[config.mk]
export PLATFORM = ihp-sg13g2
export DESIGN_NAME = sync_fifo_flagged
export DESIGN_NICKNAME = d
export VERILOG_FILES = /design/src/rtl/sync_fifo_pkg.sv /design/src/rtl/sync_fifo_dpram.sv /design/src/rtl/sync_fifo_flagged.sv
export SDC_FILE = /design/constraint.sdc
export NUM_CORES = 1
export LEC_CHECK = 0
export BUFFER_PORTS_ARGS = -buffer_cell sg13g2_buf_2
export CAP_MARGIN = 20
export CORE_AREA = 25 25 157 160
export CTS_CLUSTER_SIZE = 5
export DETAILED_ROUTE_END_ITERATION = 10
export DIE_AREA = 0 0 182 185
export SKIP_CTS_REPAIR_TIMING = 1
export SYNTH_ARGS = -nofsm -noshare
export SYNTH_HDL_FRONTEND = slang
export SYNTH_SLANG_ARGS = --single-unit
[constraint.sdc]
create_clock -name clk -period 1.95 [get_ports clk]
set_input_delay 0.585 -clock clk [delete_from_list [all_inputs] [get_ports clk]]
set_output_delay 0.585 -clock clk [all_outputs]
set_load 0.01 [all_outputs]
[src/rtl/sync_fifo_pkg.sv]
// sync_fifo_pkg
//   Shared types and helpers for the sync_fifo_flagged block.
//   fifo_mode_e : read-side mode (registered read or first-word-fall-through)
//   fifo_depth  : number of words for a given address width
package sync_fifo_pkg;

    typedef enum logic {
        FIFO_REG  = 1'b0,
        FIFO_FWFT = 1'b1
    } fifo_mode_e;

    function automatic int unsigned fifo_depth(input int unsigned aw);
        return 32'd1 << aw;
    endfunction

endpackage

[src/rtl/sync_fifo_dpram.sv]
// sync_fifo_dpram
//   Simple dual-port word memory: one synchronous write port, one asynchronous read port.
//   Contents are not reset.
// Ports
//   clk    in  clock (write on posedge)
//   we     in  write enable
//   waddr  in  write address
//   wdata  in  write data
//   raddr  in  read address
//   rdata  out read data, combinational from raddr
module sync_fifo_dpram #(
    parameter int unsigned ADDR_WIDTH = 3,
    parameter int unsigned DATA_WIDTH = 8
) (
    input  logic                  clk,
    input  logic                  we,
    input  logic [ADDR_WIDTH-1:0] waddr,
    input  logic [DATA_WIDTH-1:0] wdata,
    input  logic [ADDR_WIDTH-1:0] raddr,
    output logic [DATA_WIDTH-1:0] rdata
);

    localparam int unsigned DEPTH = 1 << ADDR_WIDTH;

    logic [DATA_WIDTH-1:0] mem [DEPTH];

    always_ff @(posedge clk) begin
        if (we) begin
            mem[waddr] <= wdata;
        end
    end

    assign rdata = mem[raddr];

endmodule

[src/rtl/sync_fifo_flagged.sv]
// sync_fifo_flagged
//   Single-clock FIFO with fill level, almost-full/almost-empty watermarks, sticky
//   overflow/underflow errors and synchronous flush. Read side is either first-word-
//   fall-through (FWFT=1) or registered with one cycle of latency (FWFT=0).
// Ports
//   clk, reset             clock; asynchronous active-high reset
//   flush                  synchronous clear of pointers, level, flags and errors
//   wen, wdata             write request and data
//   wfull, walmost_full    level == DEPTH, level >= AFULL_LEVEL
//   overflow               sticky: write attempted while full
//   ren                    read (pop) request
//   rdata, rvalid          read data and its valid
//   rempty, ralmost_empty  level == 0, level <= AEMPTY_LEVEL
//   underflow              sticky: read attempted while empty
//   level                  words stored, 0..DEPTH
module sync_fifo_flagged
    import sync_fifo_pkg::*;
#(
    parameter int unsigned ADDR_WIDTH   = 3,
    parameter int unsigned DATA_WIDTH   = 8,
    parameter bit          FWFT         = 1'b1,
    parameter int unsigned AFULL_LEVEL  = 6,
    parameter int unsigned AEMPTY_LEVEL = 2
) (
    input  logic                  clk,
    input  logic                  reset,
    input  logic                  flush,
    input  logic                  wen,
    input  logic [DATA_WIDTH-1:0] wdata,
    output logic                  wfull,
    output logic                  walmost_full,
    output logic                  overflow,
    input  logic                  ren,
    output logic [DATA_WIDTH-1:0] rdata,
    output logic                  rvalid,
    output logic                  rempty,
    output logic                  ralmost_empty,
    output logic                  underflow,
    output logic [ADDR_WIDTH:0]   level
);

    localparam int unsigned DEPTH = fifo_depth(ADDR_WIDTH);
    localparam fifo_mode_e  MODE  = fifo_mode_e'(FWFT);

    localparam logic [ADDR_WIDTH:0] DEPTH_LVL  = (ADDR_WIDTH + 1)'(DEPTH);
    localparam logic [ADDR_WIDTH:0] AFULL_LVL  = (ADDR_WIDTH + 1)'(AFULL_LEVEL);
    localparam logic [ADDR_WIDTH:0] AEMPTY_LVL = (ADDR_WIDTH + 1)'(AEMPTY_LEVEL);
    localparam logic [ADDR_WIDTH:0] ONE        = (ADDR_WIDTH + 1)'(1);

    // Elaboration-time range checks on the watermark parameters.
    if (AFULL_LEVEL < 1 || AFULL_LEVEL > DEPTH) begin : gen_afull_range_err
        $error("sync_fifo_flagged: AFULL_LEVEL out of range 1..DEPTH");
    end
    if (AEMPTY_LEVEL > DEPTH - 1) begin : gen_aempty_range_err
        $error("sync_fifo_flagged: AEMPTY_LEVEL out of range 0..DEPTH-1");
    end

    logic [ADDR_WIDTH:0] wptr_q, wptr_d;
    logic [ADDR_WIDTH:0] rptr_q, rptr_d;
    logic [ADDR_WIDTH:0] level_q, level_d;
    logic                wfull_q, wfull_d;
    logic                walmost_full_q, walmost_full_d;
    logic                rempty_q, rempty_d;
    logic                ralmost_empty_q, ralmost_empty_d;
    logic                overflow_q, overflow_d;
    logic                underflow_q, underflow_d;

    logic                  wincr;
    logic                  rincr;
    logic [DATA_WIDTH-1:0] mem_rdata;

    // Acceptance uses only this cycle's registered flags; flush blocks both sides.
    assign wincr = wen & ~wfull_q  & ~flush;
    assign rincr = ren & ~rempty_q & ~flush;

    always_comb begin
        wptr_d      = wptr_q;
        rptr_d      = rptr_q;
        level_d     = level_q;
        overflow_d  = overflow_q;
        underflow_d = underflow_q;

        if (flush) begin
            wptr_d      = '0;
            rptr_d      = '0;
            level_d     = '0;
            overflow_d  = 1'b0;
            underflow_d = 1'b0;
        end else begin
            if (wincr) begin
                wptr_d = wptr_q + ONE;
            end
            if (rincr) begin
                rptr_d = rptr_q + ONE;
            end
            if (wincr && !rincr) begin
                level_d = level_q + ONE;
            end else if (rincr && !wincr) begin
                level_d = level_q - ONE;
            end
            if (wen && wfull_q) begin
                overflow_d = 1'b1;
            end
            if (ren && rempty_q) begin
                underflow_d = 1'b1;
            end
        end

        // Flags are registered copies of the next level so they never lag the count.
        wfull_d         = (level_d == DEPTH_LVL);
        walmost_full_d  = (level_d >= AFULL_LVL);
        rempty_d        = (level_d == '0);
        ralmost_empty_d = (level_d <= AEMPTY_LVL);
    end

    always_ff @(posedge clk or posedge reset) begin
        if (reset) begin
            wptr_q          <= '0;
            rptr_q          <= '0;
            level_q         <= '0;
            wfull_q         <= 1'b0;
            walmost_full_q  <= 1'b0;
            rempty_q        <= 1'b1;
            ralmost_empty_q <= 1'b1;
            overflow_q      <= 1'b0;
            underflow_q     <= 1'b0;
        end else begin
            wptr_q          <= wptr_d;
            rptr_q          <= rptr_d;
            level_q         <= level_d;
            wfull_q         <= wfull_d;
            walmost_full_q  <= walmost_full_d;
            rempty_q        <= rempty_d;
            ralmost_empty_q <= ralmost_empty_d;
            overflow_q      <= overflow_d;
            underflow_q     <= underflow_d;
        end
    end

    sync_fifo_dpram #(
        .ADDR_WIDTH (ADDR_WIDTH),
        .DATA_WIDTH (DATA_WIDTH)
    ) u_mem (
        .clk   (clk),
        .we    (wincr),
        .waddr (wptr_q[ADDR_WIDTH-1:0]),
        .wdata (wdata),
        .raddr (rptr_q[ADDR_WIDTH-1:0]),
        .rdata (mem_rdata)
    );

    if (MODE == FIFO_FWFT) begin : gen_fwft
        assign rdata  = mem_rdata;
        assign rvalid = ~rempty_q;
    end else begin : gen_reg
        logic [DATA_WIDTH-1:0] rdata_q, rdata_d;
        logic                  rvalid_q, rvalid_d;

        always_comb begin
            rdata_d  = rdata_q;
            rvalid_d = rincr;
            if (rincr) begin
                rdata_d = mem_rdata;
            end
        end

        always_ff @(posedge clk or posedge reset) begin
            if (reset) begin
                rdata_q  <= '0;
                rvalid_q <= 1'b0;
            end else begin
                rdata_q  <= rdata_d;
                rvalid_q <= rvalid_d;
            end
        end

        assign rdata  = rdata_q;
        assign rvalid = rvalid_q;
    end

    assign level         = level_q;
    assign wfull         = wfull_q;
    assign walmost_full  = walmost_full_q;
    assign rempty        = rempty_q;
    assign ralmost_empty = ralmost_empty_q;
    assign overflow      = overflow_q;
    assign underflow     = underflow_q;

endmodule

[ihp-sg13g2_excerpts/config.mk]
# Some lines of ihp-sg13g2/config.mk
# The design's config.mk overrides what is set with ?=.
export DONT_USE_CELLS += \
sg13g2_lgcp_1 \
sg13g2_sighold \
sg13g2_slgcp_1 \
sg13g2_dfrbp_2
export IO_PLACER_V ?= Metal2
export IO_PLACER_H ?= Metal3
export CORE_MARGIN ?= 17.5
export PLACE_DENSITY ?= 0.65
export MIN_ROUTING_LAYER    ?= Metal2
export MAX_ROUTING_LAYER    ?= Metal5
[ihp-sg13g2_excerpts/tech.lef]
# Some lines of ihp-sg13g2/lef/sg13g2_tech.lef
LAYER Metal1
  TYPE ROUTING ;
  DIRECTION HORIZONTAL ;
  PITCH 0.42 ;
  WIDTH 0.16 ;
END Metal1
LAYER Metal2
  TYPE ROUTING ;
  DIRECTION VERTICAL ;
  PITCH 0.48 ;
  WIDTH 0.20 ;
END Metal2
LAYER Metal3
  TYPE ROUTING ;
  DIRECTION HORIZONTAL ;
  PITCH 0.42 ;
  WIDTH 0.20 ;
END Metal3
LAYER Metal4
  TYPE ROUTING ;
  DIRECTION VERTICAL ;
  PITCH 0.48 ;
  WIDTH 0.20 ;
END Metal4
LAYER Metal5
  TYPE ROUTING ;
  DIRECTION HORIZONTAL ;
  PITCH 0.42 ;
  WIDTH 0.20 ;
END Metal5
# Some lines of ihp-sg13g2/lef/sg13g2_stdcell.lef
SITE CoreSite
  CLASS CORE ;
  SIZE 0.48 BY 3.78 ;
END CoreSite
[ihp-sg13g2_excerpts/setRC.tcl]
# Some lines of ihp-sg13g2/setRC.tcl
# kohm/um and pF/um, for estimates until the routed wires are extracted.
set_layer_rc -layer Metal2 -resistance 2.53519E-03 -capacitance 1.69121E-04
set_layer_rc -layer Metal3 -resistance 1.54329E-03 -capacitance 1.82832E-04
set_layer_rc -layer Metal4 -resistance 6.31424E-04 -capacitance 1.66454E-04
set_layer_rc -layer Metal5 -resistance 6.84051E-04 -capacitance 8.57431E-05
set_wire_rc -signal -resistance 2.07259E-03 -capacitance 1.73072E-04
set_wire_rc -clock -resistance 2.48603E-03 -capacitance 1.44812E-04
[ihp-sg13g2_excerpts/cells.lib]
/* An excerpt, not the whole library; the values are those that the flow read. Cells: for some kinds
   of gate, the type with the most instances after synthesis (run 1). It also covers part of the
   worst setup path after layout (run 1). Some of that path's arcs have their delay table, with only
   the index points near the path's slews and loads. Where several tables fit an arc's edges, the
   slowest sets its delay; tables that set no delay on this path are left out. Further tables are
   examples, with their first few index points only. Other cells, attributes and tables are omitted.
   */
/* ihp-sg13g2/lib/sg13g2_stdcell_typ_1p20V_25C.lib */
library (sg13g2_stdcell_typ_1p20V_25C) {
  delay_model : table_lookup;
  capacitive_load_unit (1,pf);
  leakage_power_unit : "1pW";
  time_unit : "1ns";
  voltage_unit : "1V";
  nom_temperature : 25;
  nom_voltage : 1.2;
  operating_conditions (sg13g2_stdcell_typ_1p20V_25C) {
    process : 1;
    temperature : 25;
    voltage : 1.2;
  }
  lu_table_template (TIMING_DELAY_7x7ds1) {
    variable_1 : input_net_transition;
    variable_2 : total_output_net_capacitance;
  }
  power_lut_template (passive_POWER_7x1ds1) {
    variable_1 : input_transition_time;
  }
  cell (sg13g2_buf_1) {
    area : 7.2576;
    cell_leakage_power : 110.317;
    pin (X) {
      direction : "output";
      function : "A";
      timing () {
        related_pin : "A";
        timing_sense : positive_unate;
        timing_type : combinational;
        cell_rise (TIMING_DELAY_7x7ds1) {
          index_1 ("0.0186, 0.0966, 0.174");
          index_2 ("0.039, 0.0648");
          values ( \
            "0.158891, 0.230819", \
            "0.192875, 0.26469", \
            "0.214343, 0.286279" \
          );
        }
      }
    }
    pin (A) {
      direction : "input";
      capacitance : 0.00226339;
      rise_capacitance : 0.00229273;
      fall_capacitance : 0.00223405;
    }
  }
  cell (sg13g2_buf_2) {
    area : 9.072;
    pin (X) {
      direction : "output";
      function : "A";
      timing () {
        related_pin : "A";
        timing_sense : positive_unate;
        timing_type : combinational;
        cell_fall (TIMING_DELAY_7x7ds1) {
          index_1 ("0.0186, 0.0966");
          index_2 ("0.001, 0.0468");
          values ( \
            "0.0610477, 0.122568", \
            "0.0973287, 0.160149" \
          );
        }
      }
    }
    pin (A) {
      direction : "input";
      capacitance : 0.00261926;
      rise_capacitance : 0.002663;
      fall_capacitance : 0.00257552;
    }
  }
  cell (sg13g2_dfrbpq_1) {
    area : 48.9888;
    cell_leakage_power : 510.516;
    pin (Q) {
      direction : "output";
      function : "IQ";
      timing () {
        related_pin : "CLK";
        timing_sense : non_unate;
        timing_type : rising_edge;
        cell_rise (TIMING_DELAY_7x7ds1) {
          index_1 ("0.0186, 0.0966, 0.174");
          index_2 ("0.001, 0.0234");
          values ( \
            "0.156312, 0.221556", \
            "0.193883, 0.259702", \
            "0.219552, 0.28525" \
          );
        }
      }
    }
    pin (CLK) {
      direction : "input";
      capacitance : 0.00276968;
      rise_capacitance : 0.00296935;
      fall_capacitance : 0.00253673;
      internal_power () {
        rise_power (passive_POWER_7x1ds1) {
          index_1 ("0.0186, 0.0966, 0.174");
          values ( \
            "0.0110468, 0.0106605, 0.0106869" \
          );
        }
      }
    }
    pin (D) {
      direction : "input";
      capacitance : 0.00141962;
      rise_capacitance : 0.00140953;
      fall_capacitance : 0.00142972;
    }
    pin (RESET_B) {
      direction : "input";
      capacitance : 0.00508666;
      rise_capacitance : 0.00509659;
      fall_capacitance : 0.00507838;
    }
    ff (IQ,IQN) {
      clear : "RESET_B'";
      clocked_on : "CLK";
      next_state : "D";
    }
  }
  cell (sg13g2_mux2_1) {
    area : 18.144;
    cell_leakage_power : 246.339;
    pin (X) {
      direction : "output";
      function : "(!S*A0)+(S*A1)";
      timing () {
        related_pin : "A1";
        timing_sense : positive_unate;
        timing_type : combinational;
        cell_fall (TIMING_DELAY_7x7ds1) {
          index_1 ("0.0186, 0.0966");
          index_2 ("0.001, 0.0234, 0.039");
          values ( \
            "0.0969935, 0.171768, 0.209285", \
            "0.128675, 0.204437, 0.242149" \
          );
        }
      }
    }
    pin (A0) {
      direction : "input";
      capacitance : 0.00278055;
      rise_capacitance : 0.00282301;
      fall_capacitance : 0.00273808;
    }
    pin (A1) {
      direction : "input";
      capacitance : 0.00288461;
      rise_capacitance : 0.0029269;
      fall_capacitance : 0.00284232;
    }
    pin (S) {
      direction : "input";
      capacitance : 0.00505031;
      rise_capacitance : 0.00509659;
      fall_capacitance : 0.00500403;
    }
  }
  cell (sg13g2_mux4_1) {
    area : 38.1024;
    pin (X) {
      direction : "output";
      function : "(A0*(!S0*!S1))+(A1*(S0*!S1))+(A2*(!S0*S1))+(A3*(S0*S1))";
      timing () {
        related_pin : "S0";
        timing_sense : negative_unate;
        timing_type : combinational;
        when : "(A2 * !A3 * S1)";
        cell_fall (TIMING_DELAY_7x7ds1) {
          index_1 ("0.174, 0.3294");
          index_2 ("0.001, 0.0234");
          values ( \
            "0.259685, 0.3404", \
            "0.296848, 0.377372" \
          );
        }
      }
    }
    pin (A0) {
      direction : "input";
      capacitance : 0.0027824;
      rise_capacitance : 0.00282588;
      fall_capacitance : 0.00273892;
    }
    pin (A1) {
      direction : "input";
      capacitance : 0.00275974;
      rise_capacitance : 0.00280055;
      fall_capacitance : 0.00271894;
    }
    pin (A2) {
      direction : "input";
      capacitance : 0.00278105;
      rise_capacitance : 0.0028228;
      fall_capacitance : 0.0027393;
    }
    pin (A3) {
      direction : "input";
      capacitance : 0.00284281;
      rise_capacitance : 0.00288339;
      fall_capacitance : 0.00280222;
    }
    pin (S0) {
      direction : "input";
      capacitance : 0.00824878;
      rise_capacitance : 0.00983066;
      fall_capacitance : 0.0066669;
    }
    pin (S1) {
      direction : "input";
      capacitance : 0.00501805;
      rise_capacitance : 0.0050733;
      fall_capacitance : 0.0049628;
    }
  }
  cell (sg13g2_nor2_1) {
    area : 7.2576;
    cell_leakage_power : 82.9235;
    pin (Y) {
      direction : "output";
      function : "!(A+B)";
    }
    pin (A) {
      direction : "input";
      capacitance : 0.00304068;
      rise_capacitance : 0.00301218;
      fall_capacitance : 0.00306918;
    }
    pin (B) {
      direction : "input";
      capacitance : 0.00291906;
      rise_capacitance : 0.00299277;
      fall_capacitance : 0.00284534;
    }
  }
  cell (sg13g2_xor2_1) {
    area : 14.5152;
    cell_leakage_power : 184.817;
    pin (X) {
      direction : "output";
      function : "(A^B)";
    }
    pin (A) {
      direction : "input";
      capacitance : 0.00574527;
      rise_capacitance : 0.00581365;
      fall_capacitance : 0.00567688;
    }
    pin (B) {
      direction : "input";
      capacitance : 0.00513561;
      rise_capacitance : 0.00521677;
      fall_capacitance : 0.00505445;
    }
  }
}
# After elaboration in Yosys (flattened, before gate mapping)

Memories as Yosys holds them, arrays and structs flattened.
Index checks and enable logic that the tools add are counted.

Bitwise logic cells: 7
Reduce and logical (&&, ||, !) cells: 11
$add $sub $neg: 4
Multiplexer cells: 13
Equality and inequality tests: 1
Order comparisons: 2

Operators with widths:

| operator                                                                             | count |
|---|---|
| 4-bit two-way mux                                                                    | 7 |
| 4-bit by 1-bit adder with 4-bit output (second input constant)                       | 3 |
| 2-bit nonzero test                                                                   | 4 |
| 1-bit two-way mux                                                                    | 6 |
| 1-bit AND                                                                            | 4 |
| 4-bit equality test (second input constant)                                          | 1 |
| 4-bit by 3-bit greater-or-equal comparator with 1-bit output (second input constant) | 1 |
| 4-bit by 2-bit <= comparator with 1-bit output (second input constant)               | 1 |
| 1-bit logical AND                                                                    | 4 |
| 4-bit zero test                                                                      | 1 |
| 4-bit by 1-bit subtractor with 4-bit output (second input constant)                  | 1 |
| 1-bit NOT                                                                            | 3 |
| 1-bit zero test                                                                      | 2 |

Memory bits (writable): 64
Input port bits: 13
Memories kept: 1
Register bits after elaboration: 18

Memory list:

| memory    | words | bits a word | read ports | clocked after Yosys merged registers in | write ports | line                  | text |
|---|---|---|---|---|---|---|---|
| u_mem.mem | 8     | 8           | 1          | 0                                       | 1           | sync_fifo_dpram.sv:25 | `logic [DATA_WIDTH-1:0] mem [DEPTH];` |

# Logic depth before layout (Yosys ltp)

Gate-level depths: netlist (run 1).

Word-level depth: 9
Mapped depth: 7

# By module

A second synthesis (run 1) with hierarchy kept.

Cell total of the unflattened synthesis: 258
Area, all modules: 6833.0 µm²

Modules (own cells, without submodules):

| module            | sequential area each (µm²) | times used | cells an instance | area each (µm²) |
|---|---|---|---|---|
| sync_fifo_dpram   | 3135.3                     | 1          | 175               | 5370.6 |
| sync_fifo_flagged | 783.8                      | 1          | 83                | 1462.4 |

# Worst setup path after synthesis (run 1)

No wires, ideal clock.

Kind: register to output
From: register rptr_q[0]
To: output rdata[0]
Arrival: 0.988 ns
Cell stages (with the launch flop): 5
Buffers on the path: 2
Slack: 0.377 ns
Path through: dfrbpq_1 > buf_2 > buf_2 > mux4_1 > mux2_1

Cells in the longest elaborated chain, start to end: 1

Ends and longest elaborated chain:

| what                   | line                     | text |
|---|---|---|
| start, declared        | sync_fifo_flagged.sv:59  | `logic [ADDR_WIDTH:0] rptr_q, rptr_d;` |
| start signal, assigned | sync_fifo_flagged.sv:129 | `rptr_q <= rptr_d;` |
| memory 8 x 8 bit       | --                       |  |
| end, declared          | sync_fifo_flagged.sv:34  | `output logic [DATA_WIDTH-1:0] rdata,` |

No other way between the ends.

# Worst setup path in the final report (run 1)

From: register rptr_q[0]
To: output rdata[5]

Same word-level chain as after synthesis.

# Use of the excerpt's cells after synthesis (run 1)

Instances and area:

| cell                          | count | area (µm²) |
|---|---|---|
| dfrbpq_1                      | 80    | 3919.1 |
| mux2_1                        | 73    | 1324.5 |
| mux4_1                        | 16    | 609.6 |
| nor2_1                        | 16    | 116.1 |
| buf_1                         | 7     | 50.8 |
| xor2_1                        | 5     | 72.6 |
| buf_2                         | 2     | 18.1 |
| types not in the excerpt (26) | 64    | 682.1 |
| total                         | 263   | 6793.0 |

# Worst setup path after layout (run 1), arc by arc

Extracted parasitics: loads include the wires, and delays are computed at the effective capacitance, not at the whole load.

Kind: register to output
Launch clock arrival: 0.3334 ns

Arcs:

| cell     | timing arc | edge in and out | input wire delay (ns) | input transition (ns) | fanout | load capacitance (pF) | arc delay (ns) | output arrival (ns) |
|---|---|---|---|---|---|---|---|---|
| dfrbpq_1 | CLK->Q     | rise->rise      | 0.0000                | 0.0333                | 3      | 0.0122                | 0.1960         | 0.5294 |
| buf_1    | A->X       | rise->rise      | 0.0002                | 0.0584                | 4      | 0.0516                | 0.2106         | 0.7402 |
| mux4_1   | S0->X      | rise->fall      | 0.0012                | 0.2147                | 1      | 0.0072                | 0.2916         | 1.0329 |
| mux2_1   | A1->X      | fall->fall      | 0.0001                | 0.0520                | 1      | 0.0037                | 0.1195         | 1.1525 |
| buf_2    | A->X       | fall->fall      | 0.0000                | 0.0372                | 1      | 0.0129                | 0.0857         | 1.2382 |

Arrival: 1.2384 ns
Data required time: 1.3650 ns
Slack: 0.1266 ns

==> summary.txt, run 1 <==
Cells and area
  – Number of diodes: 0
  – Area growth from synthesis to layout: 18.3%
  – Fillers: 981
  – Fin nets: roughly 410
  – Post-route cell area: 8040 sq um
  – Final core utilization: 0.462
  – Share of cells above drive strength 1: 0.169

Pwr
  – Lkg Pwr: 630 nW
  – P_int: 3.66 mW
  – Maximum vdd drop: 3.41 mV
  – Total chip power: around 4.4 mW
  – Psw: 775 uW
  – Clk pwr share: 0.232
  – Sw Share: 0.175
  – Sequential cell fraction of total power: 0.620
  – Comb power frac: 0.148
  – Pwr Density: around 550 nW/um^2

Clock tree
  – Register clock-pin slew on the reported worst setup and hold paths: approximately 0.030 ns
  – Root buf cell: buf_4
  – CTS Buf Count: 17
  – Latest clock arrival within the worst-skew pair: 0.33 ns
  – CTS tree: built
  – H-Tree Level Count: 4
  – Clk buf depth: 2
  – Clk sinks: 80

Route
  – Vias: between 2000 and 2500
  – Routed len/inst: ~28 um
  – Total wire length: between 10000 and 15000 um
  – DR iter-0 viols: 80
  – ANT nets after route: 0
  – 1st-pass router iterations: 4
  – DRC Markers: 0
  – Vias per cell: 5.66

Floorplan
  – I/O pin count: 32
  – Tap Count: 0
  – Placement Rows: 35
  – Starting Density: 0.390
  – Core ar.: ~17000 sq um
  – Die height: 185 um
  – Die Width: around 180 um
  – Die area: 33700 sq um

Placed design
  – Port Buffer Count: 31
  – Dpl cell area: 7640 sq um
  – Hpwl dp: around 8200 um
  – Routability cong.: 0.513

Global route
  – GRT overflow: 0
  – First-pass GRT wire length: 17300 um
  – GRT Util Overall: 0.0468
  – Vias in the first global route: between 2000 and 3000
  – Largest net degree at the start of global routing: 17
  – Antenna violations before repair: 0

Timing
  – Final Max Slew Viols: 0
  – TNS Setup: 0 ns
  – Fin. Hold Viols: 0
  – Tmin final: 1.82 ns
  – Relative slew slack: 0.892
  – Worst-Margin Slew: between 0.2 and 0.3 ns
  – Tcrit/Tclk final: 0.935
  – Final setup fails: 0
  – Min Hold Slack: around 0.28 ns
  – Number of max-fanout violations in the final report: 1
  – Fin Clk Skew: ~0.0026 ns
  – Unrepaired setup endpoints after global routing: no
  – Achievable Freq: about 550 MHz

Yosys
  – Synth warn: 1
  – Cells after synthesis: 263
  – Share of the synthesized area in the top cell type: 0.577
  – Largest cells by area after synthesis: dfrbpq_1 (58%), mux2_1 (19%), mux4_1 (9.0%)
  – Main synth FF type: dfrbpq_1
  – Synth unique cells: 33
  – #FFs+latches synth: 80
  – Register area share after synthesis: 0.577
  – Avg Inst Size Synth: between 20 and 30 sq um
  – Syn Std Cell Area: a little under 7000 sq um
  – Synth area leader: dfrbpq_1

Setup path
  – Crit Path Max Fanout: 4
  – Setup crit end kind: output pin
  – Crit path required time: approximately 1.4 ns
  – Crit path arrival time: ~1.2 ns
  – R2R cell count: 4
  – Crit start category: flip-flop
  – Crit Path Class: reg2out

Outcome
  – Failing checks: max-fanout violations
  – Status: complete, but fails checks

Hold path
  – Hold Path Class: reg2reg
  – Hold path depth: 2

Run
  – Number of max-cap violations: 0
==> metal layers <==
| layer | routed length, um | track usage | up-vias | part of all wire |
|---|---|---|---|---|
| Metal1 | - | - | 1233 | - |
| Metal2 | 5790 | 0.111 | 969 | 0.52 |
| Metal3 | 5200 | 0.0790 | 10 | 0.47 |
| Metal4 | 117 | 0.00121 | 0 | 0.011 |
| Metal5 | 0 | 0 | - | 0 |
==> cell usage after synthesis (3+ instances only) <==
| cell type | n |
|---|---|
| or2_1 | 4 |
| nor3_1 | 3 |
| nand2b_1 | 5 |
| mux2_1 | 73 |
| dfrbpq_1 | 80 |
| mux4_1 | 16 |
| o21ai_1 | 4 |
| nor4_1 | 3 |
| nor3_2 | 3 |
| xor2_1 | 5 |
| xnor2_1 | 4 |
| nand2_1 | 3 |
| inv_1 | 5 |
| buf_1 | 7 |
| nand3_1 | 4 |
| nor2_1 | 16 |
| nor2_2 | 3 |
| a21oi_1 | 5 |
| and2_1 | 3 |
==> final cells by class <==
type,count,area (sq um),area share
Clock buffer,17,392,0.0488
Sequential cell,80,3920,0.488
Timing Repair Buffer,59,501,0.0623
Multi-Input combinational cell,166,2730,0.340
Inverter,5,27.2,0.00339
Tie cell,64,464,0.0578
==> logic make-up (layout without fill, tap and decap cells) <==
group           count (synthesis)  count (layout)  synth area share
simple gates                   56              56            0.0812
compound gates                 12              12            0.0171
xor+xnor                        9               9            0.0192
mux                            89              89             0.285
other cells                     1              64           0.00107
buf+inv                        16              81            0.0198
flops                          80              80             0.577
==> worst max-delay path, stage by stage (launching register included) <==
cell      delay, ns
dfrbpq_1       0.20
buf_1          0.21
mux4_1         0.29
mux2_1         0.12
buf_2          0.09
==> per-stage QoR <==
step	setup WS, ns	instances
6_report	0.127	391
5_1_grt	0.0259	391
4_1_cts	-0.0458	391
3_5_place_dp	0.218	374
3_3_place_gp	0.226	374
2_1_floorplan	0.377	326
==> power groups by stage <==
stage          clock network (mW)  registers, mW  logic [mW]
3_5_place_dp                    0           2.77       0.664
6_report                     1.03           2.75       0.656
5_1_grt                      1.11           2.77       0.726
4_1_cts                      1.05           2.75       0.669
3_3_place_gp                    0           2.76       0.652
2_1_floorplan                   0           2.73       0.485
==> layout by cell type (no fill, tap or decap), types with 16 or more instances in the layout <==
master and count:
buf_1 19, buf_2 40, buf_8 16, dfrbpq_1 80, mux2_1 73, mux4_1 16
nor2_1 16, tiehi 64
==> sequential cells by signal, indices dropped and copies added (netlist names), 3 cells and up <==
| register | count |
|---|---|
| level | 4 |
| rptr_q | 3 |
| u_mem.mem | 64 |
| wptr_q | 3 |
==> path summary, 6_finish.rpt <==
check | slack [ns] | endpoint | startpoint
max in group asynchronous | 1.10 | wptr_q[2]$_DFFE_PP0P_ | reset
max | 0.13 | rdata[5] | rptr_q[0]$_DFFE_PP0P_
min reg2reg | 0.28 | overflow$_DFFE_PP0P_ | overflow$_DFFE_PP0P_
min | 0.28 | overflow$_DFFE_PP0P_ | overflow$_DFFE_PP0P_
max reg2reg | 0.70 | u_mem.mem[4][5]$_DFFE_PP_ | wfull$_DFF_PP0_
min in group asynchronous | 0.56 | overflow$_DFFE_PP0P_ | reset
Note: power is estimated with default switching activity, not from simulation.
==> run 2, diff against run 1 <==
==> constraint.sdc (replaced) <==
create_clock -name clk -period 2.2 [get_ports clk]
set_input_delay 0.66 -clock clk [delete_from_list [all_inputs] [get_ports clk]]
set_output_delay 0.66 -clock clk [all_outputs]
set_load 0.01 [all_outputs]
==> run 2 against run 1 <==
Against the previous run:
- critical path depth did not move
- global-route usage rose by 0.093 points
- worst hold slack improved by 0.0076 ns
- sequential share of layout area rose by 0.40 points
- the run still ends with max-fanout violations unresolved
- largest power group unchanged
- sequential power fell by 12%
- via count rose by 0.77%
- clock skew rose by 0.00088 ns
- critical path type unchanged
- critical endpoint is now rdata[1]
- clock power fell by 9.9%
- non-clock buffer count fell by 8
- first-iteration DRC count fell by 3.8%
- utilization fell by 0.38 points
- die area did not move
==> summary.txt, run 2 (synthesis results as in run 1) <==
Outcome
  – Status: complete, but fails checks
  – Failing checks: max-fanout violations

Global route
  – Vias in the first global route: 2514 (-2.0%)
  – GR peak layer: Metal2
  – Global routing usage on Metal3: 0.0822 (+0.00327)
  – GRT Util Overall: 0.0477 (+0.000934)
  – GRT overflow: 0 (unchanged)
  – Largest net degree at the start of global routing: 17 (unchanged)
  – GRT Metal2 Usage: 0.112 (+0.00121)
  – Metal4 usage: 0 (-0.00121)
  – First-pass GRT wire length: 17300 um (unchanged)
  – Antenna violations before repair: 0 (unchanged)

Hold path
  – Hold Path Class: reg2reg

Route
  – ANT nets after route: 0 (unchanged)
  – Vias: 2229 (+0.77%)
  – DR iter-0 viols: 77 (-3.8%)
  – 1st-pass router iterations: 4 (unchanged)
  – Vias per cell: 5.82 (+2.9%)
  – Total wire length: 11100 um (about the same)
  – DRC Markers: 0 (unchanged)
  – Routed len/inst: 29.0 um (+2.0%)

Floorplan
  – Tap Count: 0 (unchanged)
  – Starting Density: 0.390 (unchanged)
  – Placement Rows: 35 (unchanged)
  – I/O pin count: 32 (unchanged)
  – Die Width: 182 um (unchanged)
  – Die height: 185 um (unchanged)
  – Core ar.: 17400 sq um (unchanged)
  – Die area: 33700 sq um (unchanged)

Clock tree
  – Clk buf depth: 2 (unchanged)
  – Root buf cell: buf_4
  – H-Tree Level Count: 4 (unchanged)
  – Clk sinks: 80 (unchanged)
  – CTS Buf Count: 17 (unchanged)
  – Register clock-pin slew on the reported worst setup and hold paths: 0.03 ns (about the same)
  – CTS tree: built
  – Latest clock arrival within the worst-skew pair: 0.34 ns (about the same)

Pwr
  – Lkg Pwr: 632 nW (+0.30%)
  – Pwr Density: 494 nW/um^2 (-10%)
  – Maximum vdd drop: 2.79 mV (-18%)

Cells and area
  – Most frequent cells in the layout: dfrbpq_1 (80), mux2_1 (73), tiehi (64)
  – Number of diodes: 0 (unchanged)
  – Final core utilization: 0.458 (-0.00375)
  – Post-route cell area: 7970 sq um (-0.81%)
  – Regs by FF count: u_mem.mem: 64 flops, level: 4 flops
  – Fin nets: 398 (-2.0%)
  – Commonest non-fill, non-tap cell in the layout: dfrbpq_1
  – Most flops, register: u_mem.mem
  – Share of cells above drive strength 1: 0.162 (-0.00692)
  – Max FFs per register: 64 (unchanged)
  – Area growth from synthesis to layout: 17.3%

Timing
  – Tcrit/Tclk final: 0.925
  – Final Max Slew Viols: 0 (unchanged)
  – Fin. Hold Viols: 0 (unchanged)
  – Worst-Margin Slew: 0.381 ns (+0.111 ns)
  – Final setup fails: 0 (unchanged)
  – TNS Setup: 0 ns (unchanged)
  – Tmin final: around 2 ns
  – Relative slew slack: 0.848 (-0.0443)
  – Fin Clk Skew: 0.00349 ns (+0.000881 ns)
  – Achievable Freq: ~490 MHz
  – Number of max-fanout violations in the final report: 1 (unchanged)
  – Unrepaired setup endpoints after global routing: no
  – Min Hold Slack: 0.291 ns (+0.00759 ns)
  – Final WS setup: 0.166 ns (+0.0391 ns)

Setup path
  – Crit path arrival time: 1.37 ns (+0.13 ns)
  – Crit Path Max Fanout: 7 (+3)
  – Setup crit end kind: output pin
  – Crit path required time: 1.54 ns (+0.18 ns)
  – Crit start category: flip-flop
  – Crit Path Class: reg2out

Placed design
  – Port Buffer Count: 31 (unchanged)
  – Place WS: 0.345 ns (+0.128 ns)
  – Hpwl dp: 7970 um (-2.9%)
  – Routability cong.: 0.513 (unchanged)
  – Dpl cell area: 7580 sq um (-0.81%)

Run
  – Number of max-cap violations: 0 (unchanged)
-- run 2: cell types whose count changed in the layout (fill, tap and decap cells not counted) --
cell   delta
buf_2     -4
buf_1     -4
-- run 2: path summary, 6_finish.rpt --
kind / startpoint / to / slack [ns] / cells past startpoint
min in group asynchronous: reset / wfull$_DFF_PP0_ / 0.65 / 2
max reg2reg: rempty$_DFF_PP1_ / rempty$_DFF_PP1_ / 0.88 / 7
min reg2reg: underflow$_DFFE_PP0P_ / underflow$_DFFE_PP0P_ / 0.29 / 2
max: rptr_q[0]$_DFFE_PP0P_ / rdata[1] / 0.17 / 4
min: underflow$_DFFE_PP0P_ / underflow$_DFFE_PP0P_ / 0.29 / 2
max in group asynchronous: reset / rptr_q[2]$_DFFE_PP0P_ / 1.29 / 3
-- run 2: area by class of cell --
type | instances | area [sq um]
timing repair buffer | 51 | 435
tie | 64 | 464
inverter | 5 | 27.2
sequential | 80 | 3920
multi-input combinational | 166 | 2730
fill | 989 | 9430
clock buffer | 17 | 392
-- run 2: report_power, final --
part	switching [mW]	internal (mW)	total, mW
Sequential	0.102	2.33	2.43
Clock	0.379	0.548	0.928
Combinational	0.218	0.358	0.576
-- run 2: worst max-delay path: stages (launching register included) --
cell	delay [ns]
dfrbpq_1	0.27
buf_2	0.26
mux4_1	0.29
mux2_1	0.13
buf_2	0.09
-- run 2: stage by stage --
stage | instances | power, mW
global placement | 366 | 3.02
global route | 383 | 4.10
finish | 383 | 3.94
detailed placement | 366 | 3.04
CTS | 383 | 3.98
floorplan | 326 | 2.85
-- run 2: routing by layer --
layer,routed length [um],up-vias
Metal2,5820,996
Metal5,0,-
Metal4,63,0
Metal1,-,1214
Metal3,5210,19
==> run 3, diff against run 2 <==
--- a/config.mk
+++ b/config.mk
@@ -11,6 +11,7 @@
 export CTS_CLUSTER_SIZE = 5
 export DETAILED_ROUTE_END_ITERATION = 10
 export DIE_AREA = 0 0 182 185
+export PLACE_DENSITY = 0.61
 export SKIP_CTS_REPAIR_TIMING = 1
 export SYNTH_ARGS = -nofsm -noshare
 export SYNTH_HDL_FRONTEND = slang
==> run 3 against run 2 <==
Against the previous run:
- the run still ends with max-fanout violations unresolved
- count of clock-buffer cells in the layout did not move
- clock power shrank 2%
- die area is the same
- power decreased by 0.59%
- cell count rose by 0.52%
- critical path depth stayed put
- sequential share of layout area fell by 0.056 points
- routed wire length decreased by 2.5%
- utilization up 0.052 points
- sequential cell count did not move
- setup slack improved by 0.033 ns
- via count shrank 0.27%
==> summary.txt, run 3 (synthesis results as in run 1) <==
Outcome
  – Status: complete, but fails checks
  – Failing checks: max-fanout violations

Run
  – Number of max-cap violations: 0 (unchanged)

Cells and area
  – Fin nets: 400 (+0.50%)
  – Fillers: 985 (-0.40%)
  – Share of cells above drive strength 1: 0.153 (-0.00863)
  – Multi-input logic area: 2730 sq um (unchanged)
  – Area growth from synthesis to layout: 17.5%
  – Non-Filler Instances: 385 (+0.52%)
  – Number of diodes: 0 (unchanged)
  – Final core utilization: 0.459 (+0.000522)
  – Storage element area: 3920 sq um (unchanged)
  – Commonest non-fill, non-tap cell in the layout: dfrbpq_1
  – Regs by FF count: u_mem.mem: 64 flops, level: 4 flops
  – Max FFs per register: 64 (unchanged)
  – Most frequent cells in the layout: dfrbpq_1 (80), mux2_1 (73), tiehi (64)
  – Post-route cell area: 7980 sq um (+0.11%)
  – Most flops, register: u_mem.mem

Setup path
  – Max stage delay on crit path: 0.29 ns (about the same)
  – CP delay by family, top: multiplexers
  – Crit Path Class: reg2out
  – CP Buf/Inv Count: 2 (unchanged)
  – CP Cell Sequence: buf_2, mux4_1, mux2_1, buf_2
  – Crit path arrival time: 1.34 ns (-0.03 ns)
  – Crit start category: flip-flop
  – Critical-path top delay cell: mux4_1
  – Crit path required time: 1.54 ns (about the same)
  – Crit-path most repeated cell: buf_2
  – Setup crit end kind: output pin
  – Crit Path Max Fanout: 8 (+1)

Timing
  – Final setup fails: 0 (unchanged)
  – Fin Clk Skew: 0.00910 ns (+0.00561 ns)
  – Tmin final: 2.00 ns (-0.0327 ns)
  – Achievable Freq: 500 MHz (+1.6%)
  – Unrepaired setup endpoints after global routing: no
  – Worst-Margin Slew: 0.349 ns (-0.0321 ns)
  – Final Max Slew Viols: 0 (unchanged)
  – Number of max-fanout violations in the final report: 1 (unchanged)
  – Fin. Hold Viols: 0 (unchanged)
  – Relative slew slack: 0.861 (+0.0128)
  – Tcrit/Tclk final: 0.910 (-0.0149)
  – TNS Setup: 0 ns (unchanged)

Clock tree
  – Root buf cell: buf_4
  – Clk buf depth: 2 (unchanged)
  – H-Tree Level Count: 4 (unchanged)
  – CTS tree: built
  – Latest clock arrival within the worst-skew pair: 0.33 ns (about the same)
  – CTS Buf Count: 17 (unchanged)
  – Clk sinks: 80 (unchanged)
  – Register clock-pin slew on the reported worst setup and hold paths: 0.03 ns (about the same)

Global route
  – Vias in the first global route: 2505 (-0.36%)
  – First-pass GRT wire length: 17000 um (-1.9%)
  – GRT Util Overall: 0.0460 (-0.00166)
  – Largest net degree at the start of global routing: 17 (unchanged)
  – GRT overflow: 0 (unchanged)
  – Antenna violations before repair: 0 (unchanged)

Floorplan
  – Die area: 33700 sq um (unchanged)
  – Starting Density: 0.390 (unchanged)
  – Die height: 185 um (unchanged)
  – Core ar.: 17400 sq um (unchanged)
  – Placement Rows: 35 (unchanged)
  – Die Width: 182 um (unchanged)
  – Tap Count: 0 (unchanged)
  – I/O pin count: 32 (unchanged)

Placed design
  – Hpwl dp: 7950 um (-0.35%)
  – Placed Cells: 368 (+0.55%)
  – Routability cong.: 0.483 (-5.9%)
  – Dpl cell area: 7590 sq um (+0.12%)
  – Port Buffer Count: 31 (unchanged)

Route
  – DRC Markers: 0 (unchanged)
  – 1st-pass router iterations: 4 (unchanged)
  – DR iter-0 viols: 64 (-17%)
  – Total wire length: 10800 um (-2.5%)
  – Routed len/inst: 28.1 um (-3.0%)
  – Vias per cell: 5.77 (-0.79%)
  – ANT nets after route: 0 (unchanged)
  – Vias: 2223 (-0.27%)

Pwr
  – Maximum vdd drop: 2.60 mV (-7.0%)
  – Lkg Pwr: 634 nW (+0.37%)
  – Pwr Density: 491 nW/um^2 (-0.70%)

Hold path
  – Hold Path Class: reg2reg
==> run 3: cell count changes in the layout (fill, tap and decap cells not counted), sizes merged <==
cell | previous run | this run
buf | 68 | 70
==> run 3: worst paths after layout <==
check,start,slack [ns],cells after the start,end
worst max register to register,wfull$_DFF_PP0_,0.93,4,u_mem.mem[5][5]$_DFFE_PP_
worst min-delay path,underflow$_DFFE_PP0P_,0.28,2,underflow$_DFFE_PP0P_
min in group asynchronous,reset,0.62,2,rptr_q[2]$_DFFE_PP0P_
max in group asynchronous,reset,1.30,3,underflow$_DFFE_PP0P_
worst min register to register,underflow$_DFFE_PP0P_,0.28,2,underflow$_DFFE_PP0P_
worst max-delay path,rptr_q[0]$_DFFE_PP0P_,0.20,4,rdata[1]
==> run 3: layer usage <==
layer	routed length (um)	part of all wire	GRT usage	vias to the layer above
Metal1	-	-	-	1224
Metal2	5780	0.53	0.113	981
Metal3	4920	0.45	0.0759	18
Metal4	119	0.011	0	0
Metal5	0	0	0	-
==> run 3: where the power goes <==
part           total, mW  switching (mW)  internal (mW)
sequential          2.43          0.0979           2.33
clock              0.911           0.363          0.547
combinational      0.574           0.216          0.358
==> run 3: final cells by class <==
cell class                 instances  share of cell area
inverter                           5             0.00341
timing repair buffer              53              0.0557
clock buffer                      17              0.0491
multi-input combinational        166               0.342
sequential                        80               0.491
tie                               64              0.0582
==> run 3: per-stage QoR <==
step	power (mW)	hold WS, ns	setup WS (ns)
after global routing	4.07	0.295	0.100
after detailed placement	3.04	0.274	0.354
after CTS	3.96	0.284	0.164
final	3.92	0.280	0.198
after global placement	3.03	0.274	0.382
after floorplan	2.85	0.287	0.552
==> run 3: tightest hold or removal path, stage by stage (launching register included) <==
cell      delay, ns
dfrbpq_1       0.18
a21oi_1        0.04
nor2_1         0.03
